--- src/rtl/powlib_bus_fifo.sv ---
// rtl/powlib_bus_fifo.sv - first-word-fall-through FIFO carrying paired address/data bus beats
// Programmable nearly-full flag lets upstream stages with in-flight beats throttle early.
module powlib_bus_fifo #(
  parameter string ID   = "BUSFIFO",
  parameter int    EDBG = 0,
  parameter int    D    = 8,
  parameter int    NFS  = 0,
  parameter int    B_AW = 32,
  parameter int    B_DW = 32
) (
  input  logic            clk,
  input  logic            rst,
  input  logic [B_AW-1:0] wraddr,
  input  logic [B_DW-1:0] wrdata,
  input  logic            wrvld,
  output logic            wrrdy,
  output logic            wrnf,
  output logic [B_AW-1:0] rdaddr,
  output logic [B_DW-1:0] rddata,
  output logic            rdvld,
  input  logic            rdrdy
);

  localparam int PW = (D > 1) ? $clog2(D) : 1;
  localparam int CW = $clog2(D + 1);
  localparam int EW = B_AW + B_DW;
  localparam logic [CW-1:0] DEPTH = CW'(D);

  logic [EW-1:0] mem [D];
  logic [PW-1:0] wr_ptr;
  logic [PW-1:0] rd_ptr;
  logic [CW-1:0] count;
  logic [CW-1:0] free_slots;
  logic [EW-1:0] head;
  logic          push;
  logic          pop;

  // Handshake flags come only from registered state, never from the opposite side's inputs.
  assign wrrdy      = (count != DEPTH);
  assign rdvld      = (count != '0);
  assign free_slots = DEPTH - count;
  assign wrnf       = (32'(free_slots) <= 32'(NFS));

  assign push = wrvld && wrrdy;
  assign pop  = rdvld && rdrdy;

  assign head   = mem[rd_ptr];
  assign rdaddr = head[EW-1:B_DW];
  assign rddata = head[B_DW-1:0];

  // Storage is intentionally left unreset; reset only empties the queue.
  always_ff @(posedge clk) begin
    if (push) begin
      mem[wr_ptr] <= {wraddr, wrdata};
    end
  end

  always_ff @(posedge clk) begin
    if (rst) begin
      wr_ptr <= '0;
      rd_ptr <= '0;
      count  <= '0;
    end else begin
      if (push) begin
        wr_ptr <= wr_ptr + PW'(1);
      end
      if (pop) begin
        rd_ptr <= rd_ptr + PW'(1);
      end
      case ({push, pop})
        2'b10:   count <= count + CW'(1);
        2'b01:   count <= count - CW'(1);
        default: count <= count;
      endcase
    end
  end

`ifndef SYNTHESIS
  always_ff @(posedge clk) begin
    if (EDBG != 0 && !rst) begin
      if (push) begin
        $display("%s push addr=%h data=%h", ID, wraddr, wrdata);
      end
      if (pop) begin
        $display("%s pop  addr=%h data=%h", ID, rdaddr, rddata);
      end
    end
  end
`endif

endmodule

--- config.mk ---
export PLATFORM = asap7
export DESIGN_NAME = powlib_bus_fifo
export DESIGN_NICKNAME = d
export VERILOG_FILES = /design/src/rtl/powlib_bus_fifo.sv
export SDC_FILE = /design/constraint.sdc
export NUM_CORES = 1
export LEC_CHECK = 0
export BUFFER_PORTS_ARGS = -buffer_cell BUFx2_ASAP7_75t_R
export CAP_MARGIN = 20
export CELL_PAD_IN_SITES_DETAIL_PLACEMENT = 1
export CELL_PAD_IN_SITES_GLOBAL_PLACEMENT = 2
export CORE_MARGIN = 1.2
export CORE_UTILIZATION = 38
export CORNER = WC
export DETAILED_ROUTE_END_ITERATION = 10
export GPL_TIMING_DRIVEN = 0
export PLACE_DENSITY_LB_ADDON = 0.1
export SYNTH_ARGS = -nofsm -noshare
export SYNTH_HDL_FRONTEND = slang
export SYNTH_SLANG_ARGS = --single-unit
--- constraint.sdc ---
# times in ps, capacitances in fF
create_clock -name clk -period 440 [get_ports clk]
set_clock_uncertainty 10 [all_clocks]
set_input_delay 66 -clock clk [delete_from_list [all_inputs] [get_ports clk]]
set_output_delay 66 -clock clk [all_outputs]
set_load 2 [all_outputs]
==> results of run 1 <==
[power by group through the flow]
stage,registers [µW],logic [µW],clock network [µW]
after global placement,1780,1310,0
after global routing,1760,1550,932
after floorplan,1760,1070,0
final,1740,1480,893
after CTS,1750,1400,900
after detailed placement,1780,1320,0
[worst paths after layout]
kind | from | to | slack [ps] | cells past startpoint
max reg2reg | count[2] | mem[5][53] | -35 | 9
min | wrdata[6] | mem[0][6] | 6 | 3
min reg2reg | mem[7][9] | mem[7][9] | 87 | 2
max | flop | rdaddr[26] | -171 | 8
[placed cells by master (no fill, tap or decap), types with 2 or more instances in the layout]
cell type / Yosys / layout
OA211x2: 197 / 197
AND3x1: 72 / 72
AND2x2: 10 / 10
NAND2x2: 1 / 2
XNOR2x2: 2 / 2
BUFx12f: 45 / 80
OR3x1: 67 / 67
BUFx4: 0 / 7
OA21x2: 65 / 65
INVx1: 207 / 202
OAI21x1: 67 / 67
DFFHQNx1: 525 / 524
INVx4: 0 / 2
INVx2: 0 / 3
AO21x2: 330 / 330
NOR2x1: 4 / 4
OR2x2: 66 / 66
BUFx2: 141 / 321
BUFx16f: 0 / 33
AND2x4: 7 / 5
AO21x1: 249 / 249
NAND2x1: 195 / 194
BUFx5: 6 / 6
BUFx10: 0 / 4
BUFx6f: 14 / 96
BUFx8: 0 / 6
BUFx3: 57 / 63
BUFx4f: 2 / 36
AND2x6: 0 / 6
AOI21x1: 448 / 448
[registers in the layout, indices dropped and copies added (netlist names), named ones only]
signal  flops
count       4
mem       512
rd_ptr      3
wr_ptr      3
[through the flow]
stage,instances,hold slack [ps],total power [µW],util,TNS (ps)
finish,3470,5.935,4120,0.4454,-19330
detailed placement,3209,86.61,3106,0.4008,-8120
global route,3470,0.03107,4247,0.4454,-25378
floorplan,2785,68.72,2836,-,0
CTS,3418,0.08055,4050,0.4328,-10887
global placement,3209,86.39,3081,0.4008,-7417
[cell type report]
type | instances | share of cell area
multi-input cells | 1792 | 0.4220
flip-flops and latches | 525 | 0.3492
plain buffers | 264 | 0.08903
repair buffers | 333 | 0.06847
clock buffers | 56 | 0.03046
inverters | 207 | 0.02095
well taps | 291 | 0.01935
clock inverters | 2 | 0.0004988
[cell families (layout without fill, tap and decap cells)]
| group | count (synthesis) | after routing | synth area share |
|---|---|---|---|
| AO/OA/AOI/OAI | 1359 | 1359 | 0.3869 |
| flip-flops | 525 | 525 | 0.4067 |
| adder cells (fa/ha/maj) | 1 | 1 | 0.0005423 |
| buffers and inverters | 472 | 862 | 0.1039 |
| AND/OR/NAND/NOR | 425 | 429 | 0.1006 |
| XOR/XNOR | 3 | 3 | 0.001278 |
[worst register-to-register path: cells and delay by family, from the launching register on]
family	cells	stage delay, ps
compound gates	2	95
buf+inv	5	179
flops	1	89
simple gates	2	74
[cells in the mapped netlist, drive strengths merged]
| cell | n |
|---|---|
| AOI21 | 448 |
| DFFHQN | 525 |
| AO21 | 579 |
| BUF | 265 |
| OA21 | 65 |
| NOR2 | 4 |
| OR4 | 1 |
| NAND2 | 196 |
| AND4 | 1 |
| INV | 207 |
| AO33 | 1 |
| NAND3 | 1 |
| OA211 | 197 |
| XOR2 | 1 |
| FA | 1 |
| AOI221 | 1 |
| AO22 | 1 |
| XNOR2 | 2 |
| OR3 | 67 |
| OR2 | 66 |
| AND2 | 17 |
| AND3 | 72 |
| OAI21 | 67 |
[metal layers]
metal | vias to the layer above | routed length [µm] | global-route usage
M1 | 10350 | - | -
M2 | 16210 | 4563 | 0.2524
M3 | 1024 | 5969 | 0.2536
M4 | 159 | 475 | 0.01282
M5 | 0 | 215 | 0.01551
M6 | 0 | 0 | 0
M7 | - | 0 | 0
[repair_timing]
| item | 4_1_cts | 5_1_grt |
|---|---|---|
| endpoints found under the setup margin | 354 | 559 |
| pin swaps | 6 | 21 |
| resized for setup | 226 | 164 |
| endpoints found under the hold margin | 513 | 37 |
| gates cloned | 6 | 18 |
| setup buffers | 11 | 22 |
| hold buffers | 134 | 13 |
==> impl_metrics.csv, run 1 <==
group,metric,value,unit
outcome,status,"finished with violations",
outcome,violations,"setup timing",
synth,synth_fp_nets,2854,
sta,slew_violations,0,
power,leakage,6.040,µW
setup_path,crit_top_cell,"BUFx6f",
sta,setup_viol,571,
clocking,clockBufferDepth,3,
power,comb_power_share,0.360,
setup_path,max_stage_delay,80,ps
sta,rsz0062_at_grt,"true",
finish,antenna_cells,0,
die,core,984.3,µm²
die,io_pins,135,
clocking,clkLatencyLatePin,136,ps
synth,syn_area,376.4,µm²
grt,grt_pass1_vias,25920,
sta,fmax,1636,MHz
synth,synth_cell_type_count,31,
route,vias,27750,
die,dieHeight,33.87,µm
placement,place_area,394.6,µm²
synth,synth_top_area_cell,"DFFHQNx1",
grt,grt_first_pass_wirelength,15720,µm
placement,io_buffers,133,
clocking,clock-sinks,525,
synth,yosysWarnings,1,
clocking,cts_tree,"done",
finish,multiInputGateArea,185.0,µm²
finish,drive_gt1_frac,0.4240,
worst_hold_path,hold_class,"in2reg",
placement,pre_cts_slack,-119.8,ps
power,power.switching,1229,µW
setup_path,crit_chain,"BUFx6f, BUFx12f, BUFx6f, NAND2x1, OA211x2, OR3x1, OA21x2, BUFx2",
setup_path,path_class,"reg2out",
setup_path,cp-start-kind,"flop",
synth,avgSynthCellArea,0.1351,µm²
finish,area_growth,16.48,%
die,rows,116,
finish,fillers,5997,
power,ir_drop,0.003865,V
clocking,root_buffer,"BUFx8",
synth,synth_sequential_area_ratio,0.4067,
sta,fin_crit_sh,1.389,
route,via_per_inst,7.996,
clocking,h-tree-depth,2,
route,drt_iter0_drc,436,
power,p_sw_frac,0.2983,
setup_path,critical_path.top_delay_family,"buffers and inverters",
power,clock_power_share,0.217,
die,dieArea,1147,µm²
power,power_density,9398,nW/µm²
power,internal-power,2885,µW
finish,final_area,438.4,µm²
grt,grt_max_degree,21,
route,ant_nets,0,
grt,grt_overflow_total,0,
setup_path,cp.arrival,535,ps
synth,synth_top_cell_area_share,0.4067,
synth,synth_seq_cells,525,
route,routed_wl,11220,µm
sta,timing.final.ws_setup,-171.2,ps
grt,grt_use_total,0.1114,
sta,min_period,611.2,ps
clocking,cts_buffers,34,
power,seq_power_share,0.423,
sta,max_slew_margin,0.5870,
die,initial_core_util,0.3824,
placement,place_congestion,0.5599,
sta,finalHoldViolCount,0,
route,dr.pass1.iters,5,
setup_path,worstPathRequired,364,ps
job,max_cap_violations,0,
setup_path,cpMaxStageDelayCell,"DFFHQNx1",
synth,synth.area.top_cells,"DFFHQNx1 (41%), AOI21x1 (14%), AO21x2 (8.9%)",
die,chipWidth,33.87,µm
sta,tightest_slew,132.1,ps
setup_path,crit_buf_inv,4,
clocking,clk_pin_slew,24,ps
route,drc,0,
finish,nNetsFinal,3226,
setup_path,cp-end-kind,"output port",
placement,dp_hpwl,7626,µm
setup_path,path_max_fanout,10,
route,wl_per_cell,3.234,µm
synth,synth_cells,2785,
finish,seqCellArea,153.1,µm²
No activity file was read; power rests on OpenSTA's default activity.
==> run 2: changes to the inputs <==
Settings changed: MAX_ROUTING_LAYER set to M5.
==> impl_metrics.csv, run 2 (same netlist as run 1, synthesis figures left out) <==
group,metric,value,unit
placement,io_buffers,133,
die,core,984.3,µm²
die,dieHeight,33.87,µm
placement,dp_hpwl,7626,µm
die,io_pins,135,
finish,regMostFlops,"mem",
setup_path,path_max_fanout,10,
job,max_cap_violations,0,
clocking,clockBufferDepth,3,
worst_hold_path,hp-start,"wraddr[2]",
setup_path,reg2regPathDepth,7,
sta,fin_crit_sh,1.386,
finish,final_util,0.4480,
setup_path,cp-start-kind,"flop",
power,power.switching,1229,µW
finish,top_regs,"mem: 512 flops, count: 4 flops",
grt,grt_use_total,0.1437,
setup_path,crit_top_cell,"BUFx12f",
sta,rsz0062_at_grt,"true",
power,power_density,9330,nW/µm²
grt,grt_overflow_total,0,
route,wl_m4,465,µm
route,wl_m3,6009,µm
setup_path,cpMaxStageDelayCell,"DFFHQNx1",
route,vias,27600,
power,clock_power_share,0.217,
route,routed_wl,11330,µm
power,comb_power_share,0.359,
power,finalPower,4115,µW
grt,grt_max_degree,21,
clocking,cts_tree,"done",
finish,antenna_cells,0,
sta,max_slew_margin,0.5727,
setup_path,cp-end-kind,"output port",
power,p_sw_frac,0.2986,
clocking,clock-sinks,525,
clocking,clk_pin_slew,23,ps
route,via_per_inst,7.942,
power,ir_drop,0.003885,V
finish,drive_gt1_frac,0.4253,
outcome,violations,"setup timing",
route,wl_per_cell,3.259,µm
power,leakage,6.131,µW
finish,final_common_cell,"DFFHQNx1",
power,internal-power,2880,µW
setup_path,crit_chain,"BUFx6f, BUFx12f, BUFx12f, NAND2x1, OA211x2, OR3x1, OA21x2, BUFx3",
setup_path,max_stage_delay,80,ps
sta,setup_viol,573,
die,chipWidth,33.87,µm
outcome,status,"finished with violations",
clocking,h-tree-depth,2,
sta,fmax,1640,MHz
sta,setup_tns,-17548,ps
sta,min_period,609.8,ps
route,drt_iter0_drc,449,
sta,slew_violations,0,
route,drc,0,
sta,finalHoldViolCount,0,
setup_path,worstPathRequired,364,ps
die,rows,116,
finish,nNetsFinal,3231,
setup_path,cp.arrival,534,ps
route,dr.pass1.iters,4,
sta,tightest_slew,136.7,ps
die,dieArea,1147,µm²
finish,final_cell_mix,"DFFHQNx1 (524), AOI21x1 (448), AO21x2 (330), BUFx2 (327), AO21x1 (249)",
power,seq_power_share,0.424,
grt,grt_pass1_vias,25850,
route,ant_nets,0,
route,wl_m2,4627,µm
placement,place_congestion,0.6084,
setup_path,path_class,"reg2out",
sta,timing.final.ws_setup,-169.8,ps
grt,grt_first_pass_wirelength,15630,µm
clocking,cts_buffers,34,
clocking,root_buffer,"BUFx8",
die,initial_core_util,0.3824,
worst_hold_path,hold_class,"in2reg",
clocking,clkLatencyLatePin,135,ps
worst_hold_path,hold_path_depth,3,
finish,area_growth,17.17,%
finish,largest_reg_flops,512,
setup_path,r2r_start,"count[2]",
## run 2: critical path: cells and delay by family (launching register included)
| family | cells | cell delay [ps] |
|---|---|---|
| flops | 1 | 80 |
| simple gates | 2 | 71 |
| buf+inv | 4 | 147 |
| compound gates | 2 | 89 |
## run 2: metal layers
layer  global-route usage  part of all wire  vias to the layer above
M6                      -                 0                        0
M3                 0.2502              0.53                      974
M1                      -                 -                    10370
M4                0.01222             0.041                      157
M5                0.01696             0.020                        0
M7                      -                 0                        -
M2                 0.2506              0.41                    16100
## run 2: final timing paths
path / to / slack [ps]
hold reg to reg: mem[7][9] / 88
hold / removal: mem[0][34] / 5
setup reg to reg: mem[2][55] / -29
setup / recovery: rdaddr[14] / -170
## run 2: layout make-up
cell class,count,area [µm²]
clock buffers,56,13.36
repair buffers,336,31.16
plain buffers,264,40.11
flip-flops and latches,525,153.1
inverters,207,9.185
fillers,5985,543.3
well taps,291,8.486
clock inverters,2,0.2187
multi-input cells,1794,185.4
## run 2: what timing repair did
action | in CTS | in global routing
endpoints found under the hold margin | 513 | 30
gates resized for setup | 200 | 224
pin swaps | 2 | 14
setup buffers | 2 | 23
hold buffers | 135 | 11
gates cloned | 3 | 35
setup endpoints to repair | 355 | 565
## run 2: power by group through the flow
stage	clock network, µW	registers, µW	logic (µW)
finish	892	1740	1480
global route	932	1760	1550
CTS	900	1750	1390
detailed placement	0	1780	1320
global placement	0	1780	1310
floorplan	0	1760	1070
## run 2: metrics by stage
step | setup WS (ps) | cell area, µm² | hold WS (ps) | std cells
finish | -169.8 | 441.0 | 5.184 | 3475
global route | -185.3 | 441.0 | 0.05548 | 3475
CTS | -174.8 | 424.1 | 0.02680 | 3407
detailed placement | -119.8 | 394.6 | 86.62 | 3209
global placement | -114.8 | 394.6 | 86.40 | 3209
floorplan | 0.1961 | 376.4 | 68.72 | 2785
==> run 3: changes to the inputs <==
Settings changed: ABC_AREA set to 1, CORE_UTILIZATION 38 to 37.
==> impl_metrics.csv, run 3 <==
group,metric,value,unit
sta,rsz0062_at_grt,"true",
route,via_per_inst,7.547,
synth,synthTopCellsByCount,"AO21x1 (632), DFFHQNx1 (525), NAND2x1 (398), OA21x2 (387), NOR2x1 (140)",
worst_hold_path,hold_class,"in2reg",
placement,place_area,364.2,µm²
job,max_cap_violations,0,
sta,fin_crit_sh,1.341,
route,drc,0,
power,p_sw_frac,0.3074,
power,seq_power_share,0.397,
finish,largest_reg_flops,512,
synth,synth_fp_nets,2685,
sta,min_period,589.9,ps
synth,async_flop_share,0,
synth,synth_sequential_area_ratio,0.4422,
sta,setup_tns,-21511,ps
setup_path,cp-start-kind,"flop",
clocking,cts_tree,"done",
power,leakage,5.780,µW
outcome,violations,"setup timing",
worst_hold_path,hold_path_depth,3,
clocking,root_buffer,"BUFx8",
route,routed_wl,9913,µm
route,wl_m2,4424,µm
finish,final_cell_mix,"AO21x1 (632), DFFHQNx1 (525), OA21x2 (387), NAND2x1 (369), BUFx2 (366)",
finish,final_area,415.8,µm²
grt,grt_use_total,0.1341,
setup_path,worstPathRequired,364,ps
die,initial_core_util,0.3753,
power,power.switching,1488,µW
clocking,cts_buffers,34,
setup_path,path_class,"reg2out",
synth,syn_area,346.2,µm²
grt,grt_pass1_vias,23540,
setup_path,r2r_setup_slack,-55,ps
worst_hold_path,min_to,"mem[6][43]",
sta,slew_violations,0,
clocking,clk_pin_slew,22,ps
power,comb_power_share,0.415,
sta,max_slew_margin,0.6464,
sta,timing.final.ws_setup,-150.0,ps
synth,yosysWarnings,1,
power,ir_drop,0.003455,V
clocking,h-tree-depth,2,
grt,grt_max_degree,22,
finish,antenna_cells,0,
setup_path,r2r_end,"mem[1][18]",
route,wl_per_cell,2.959,µm
grt,grt_first_pass_wirelength,13920,µm
synth,synth_seq_cells,525,
synth,synth_most_common_cell,"AO21x1",
setup_path,path_max_fanout,10,
route,wl_m4,519,µm
power,internal-power,3346,µW
die,rows,112,
route,routed.top_layer,"M5",
finish,nNetsFinal,3113,
clocking,clock-sinks,525,
placement,place_congestion,0.5973,
route,wl_m3,4805,µm
die,io_pins,135,
worst_hold_path,hp-start,"wraddr[11]",
synth,synth_top_area_cell,"DFFHQNx1",
setup_path,cp.arrival,514,ps
sta,fmax,1695,MHz
synth,synth.area.top_cells,"DFFHQNx1 (44%), AO21x1 (16%), OA21x2 (11%)",
route,vias,25280,
outcome,status,"finished with violations",
die,dieHeight,32.99,µm
sta,tightest_slew,113.1,ps
setup_path,r2r_start,"count[0]",
synth,synthFlopType,"DFFHQNx1",
setup_path,crit_top_cell,"AO21x1",
grt,grt_overflow_total,0,
setup_path,max_stage_delay,80,ps
finish,area_growth,20.09,%
setup_path,reg2regPathDepth,11,
synth,synth_cells,2616,
finish,final_common_cell,"AO21x1",
power,power_density,11640,nW/µm²
sta,finalHoldViolCount,0,
setup_path,crit_chain,"BUFx6f, INVx6, BUFx12f, BUFx12f, AO21x1, AO21x1, AOI21x1, AO21x1, BUFx3",
sta,setup_viol,476,
finish,final_util,0.4506,
synth,synth_top_cell_area_share,0.4422,
clocking,clkLatencyLatePin,132,ps
setup_path,cpMaxStageDelayCell,"DFFHQNx1",
die,dieArea,1088,µm²
placement,io_buffers,134,
finish,regMostFlops,"mem",
setup_path,cp-end-kind,"output port",
synth,synth_cell_type_count,25,
route,drt_iter0_drc,351,
placement,dp_hpwl,6576,µm
route,ant_nets,0,
power,clock_power_share,0.188,
clocking,clockBufferDepth,3,
route,dr.pass1.iters,4,
die,core,922.6,µm²
finish,drive_gt1_frac,0.3630,
synth,avgSynthCellArea,0.1323,µm²
finish,top_regs,"mem: 512 flops, count: 4 flops",
die,chipWidth,32.99,µm
-- run 3: area by class of cell --
| class | count | area, µm² |
|---|---|---|
| Clock inverter | 4 | 0.3208 |
| Sequential cell | 525 | 153.1 |
| Fill cell | 5677 | 506.9 |
| Buffer | 214 | 33.23 |
| Timing Repair Buffer | 394 | 34.23 |
| Clock buffer | 57 | 13.71 |
| Inverter | 83 | 3.791 |
| Multi-Input combinational cell | 1792 | 169.2 |
| Tap cell | 281 | 8.194 |
-- run 3: per-stage QoR --
step	setup slack [ps]	hold slack [ps]	instances	power [µW]
after floorplan	-25.32	50.96	2616	3423
after global placement	-118.4	85.87	3031	3772
after detailed placement	-120.6	85.97	3031	3792
after CTS	-158.9	0.03215	3255	4756
after global routing	-169.2	0.1589	3350	5002
final	-150.0	7.765	3350	4840
-- run 3: worst max-delay path by stage --
stage               startpoint         to  slack [ps]  depth (start not counted)
global placement          flop  rddata[2]        -118                          7
detailed placement        flop  rddata[2]        -121                          7
CTS                       flop  rddata[0]        -159                          8
finish                    flop  rddata[2]        -150                          9
global route              flop  rddata[2]        -169                          9
floorplan             count[0]   count[2]         -25                         10
-- run 3: what timing repair did --
item,CTS,global route
cloned,1,26
endpoints found under the hold margin,522,25
setup buffers,1,63
pin swaps,1,25
endpoints found under the setup margin,578,582
resized for setup,191,248
hold buffers,161,8
-- run 3: kinds of logic (layout without fill, tap and decap cells) --
| family | after synthesis | count (layout) | share of synthesized area |
|---|---|---|---|
| buffers and inverters | 299 | 752 | 0.07450 |
| XOR/XNOR | 2 | 2 | 0.0009265 |
| AO/OA/AOI/OAI | 1167 | 1167 | 0.3232 |
| flip-flops | 525 | 525 | 0.4422 |
| AND/OR/NAND/NOR | 622 | 622 | 0.1586 |
| adder cells (fa/ha/maj) | 1 | 1 | 0.0005896 |
-- run 3: per-layer routing --
layer / up-vias / track usage
M5: 0 / 0.01469
M3: 950 / 0.2114
M7: - / -
M1: 9668 / -
M6: 0 / -
M2: 14530 / 0.2605
M4: 133 / 0.01205
-- run 3: power groups by stage --
stage | logic (µW) | registers (µW) | clock network [µW]
after floorplan | 1490 | 1930 | 0
after global placement | 1820 | 1950 | 0
after detailed placement | 1840 | 1950 | 0
after CTS | 1920 | 1920 | 917
after global routing | 2110 | 1940 | 952
final | 2010 | 1920 | 908
-- run 3: worst max-delay path, delay by kind of cell, from the launching register on --
kind / cells / cell delay (ps)
AOI/OAI and AO/OA: 4 / 134
buffers and inverters: 5 / 160
DFF: 1 / 80
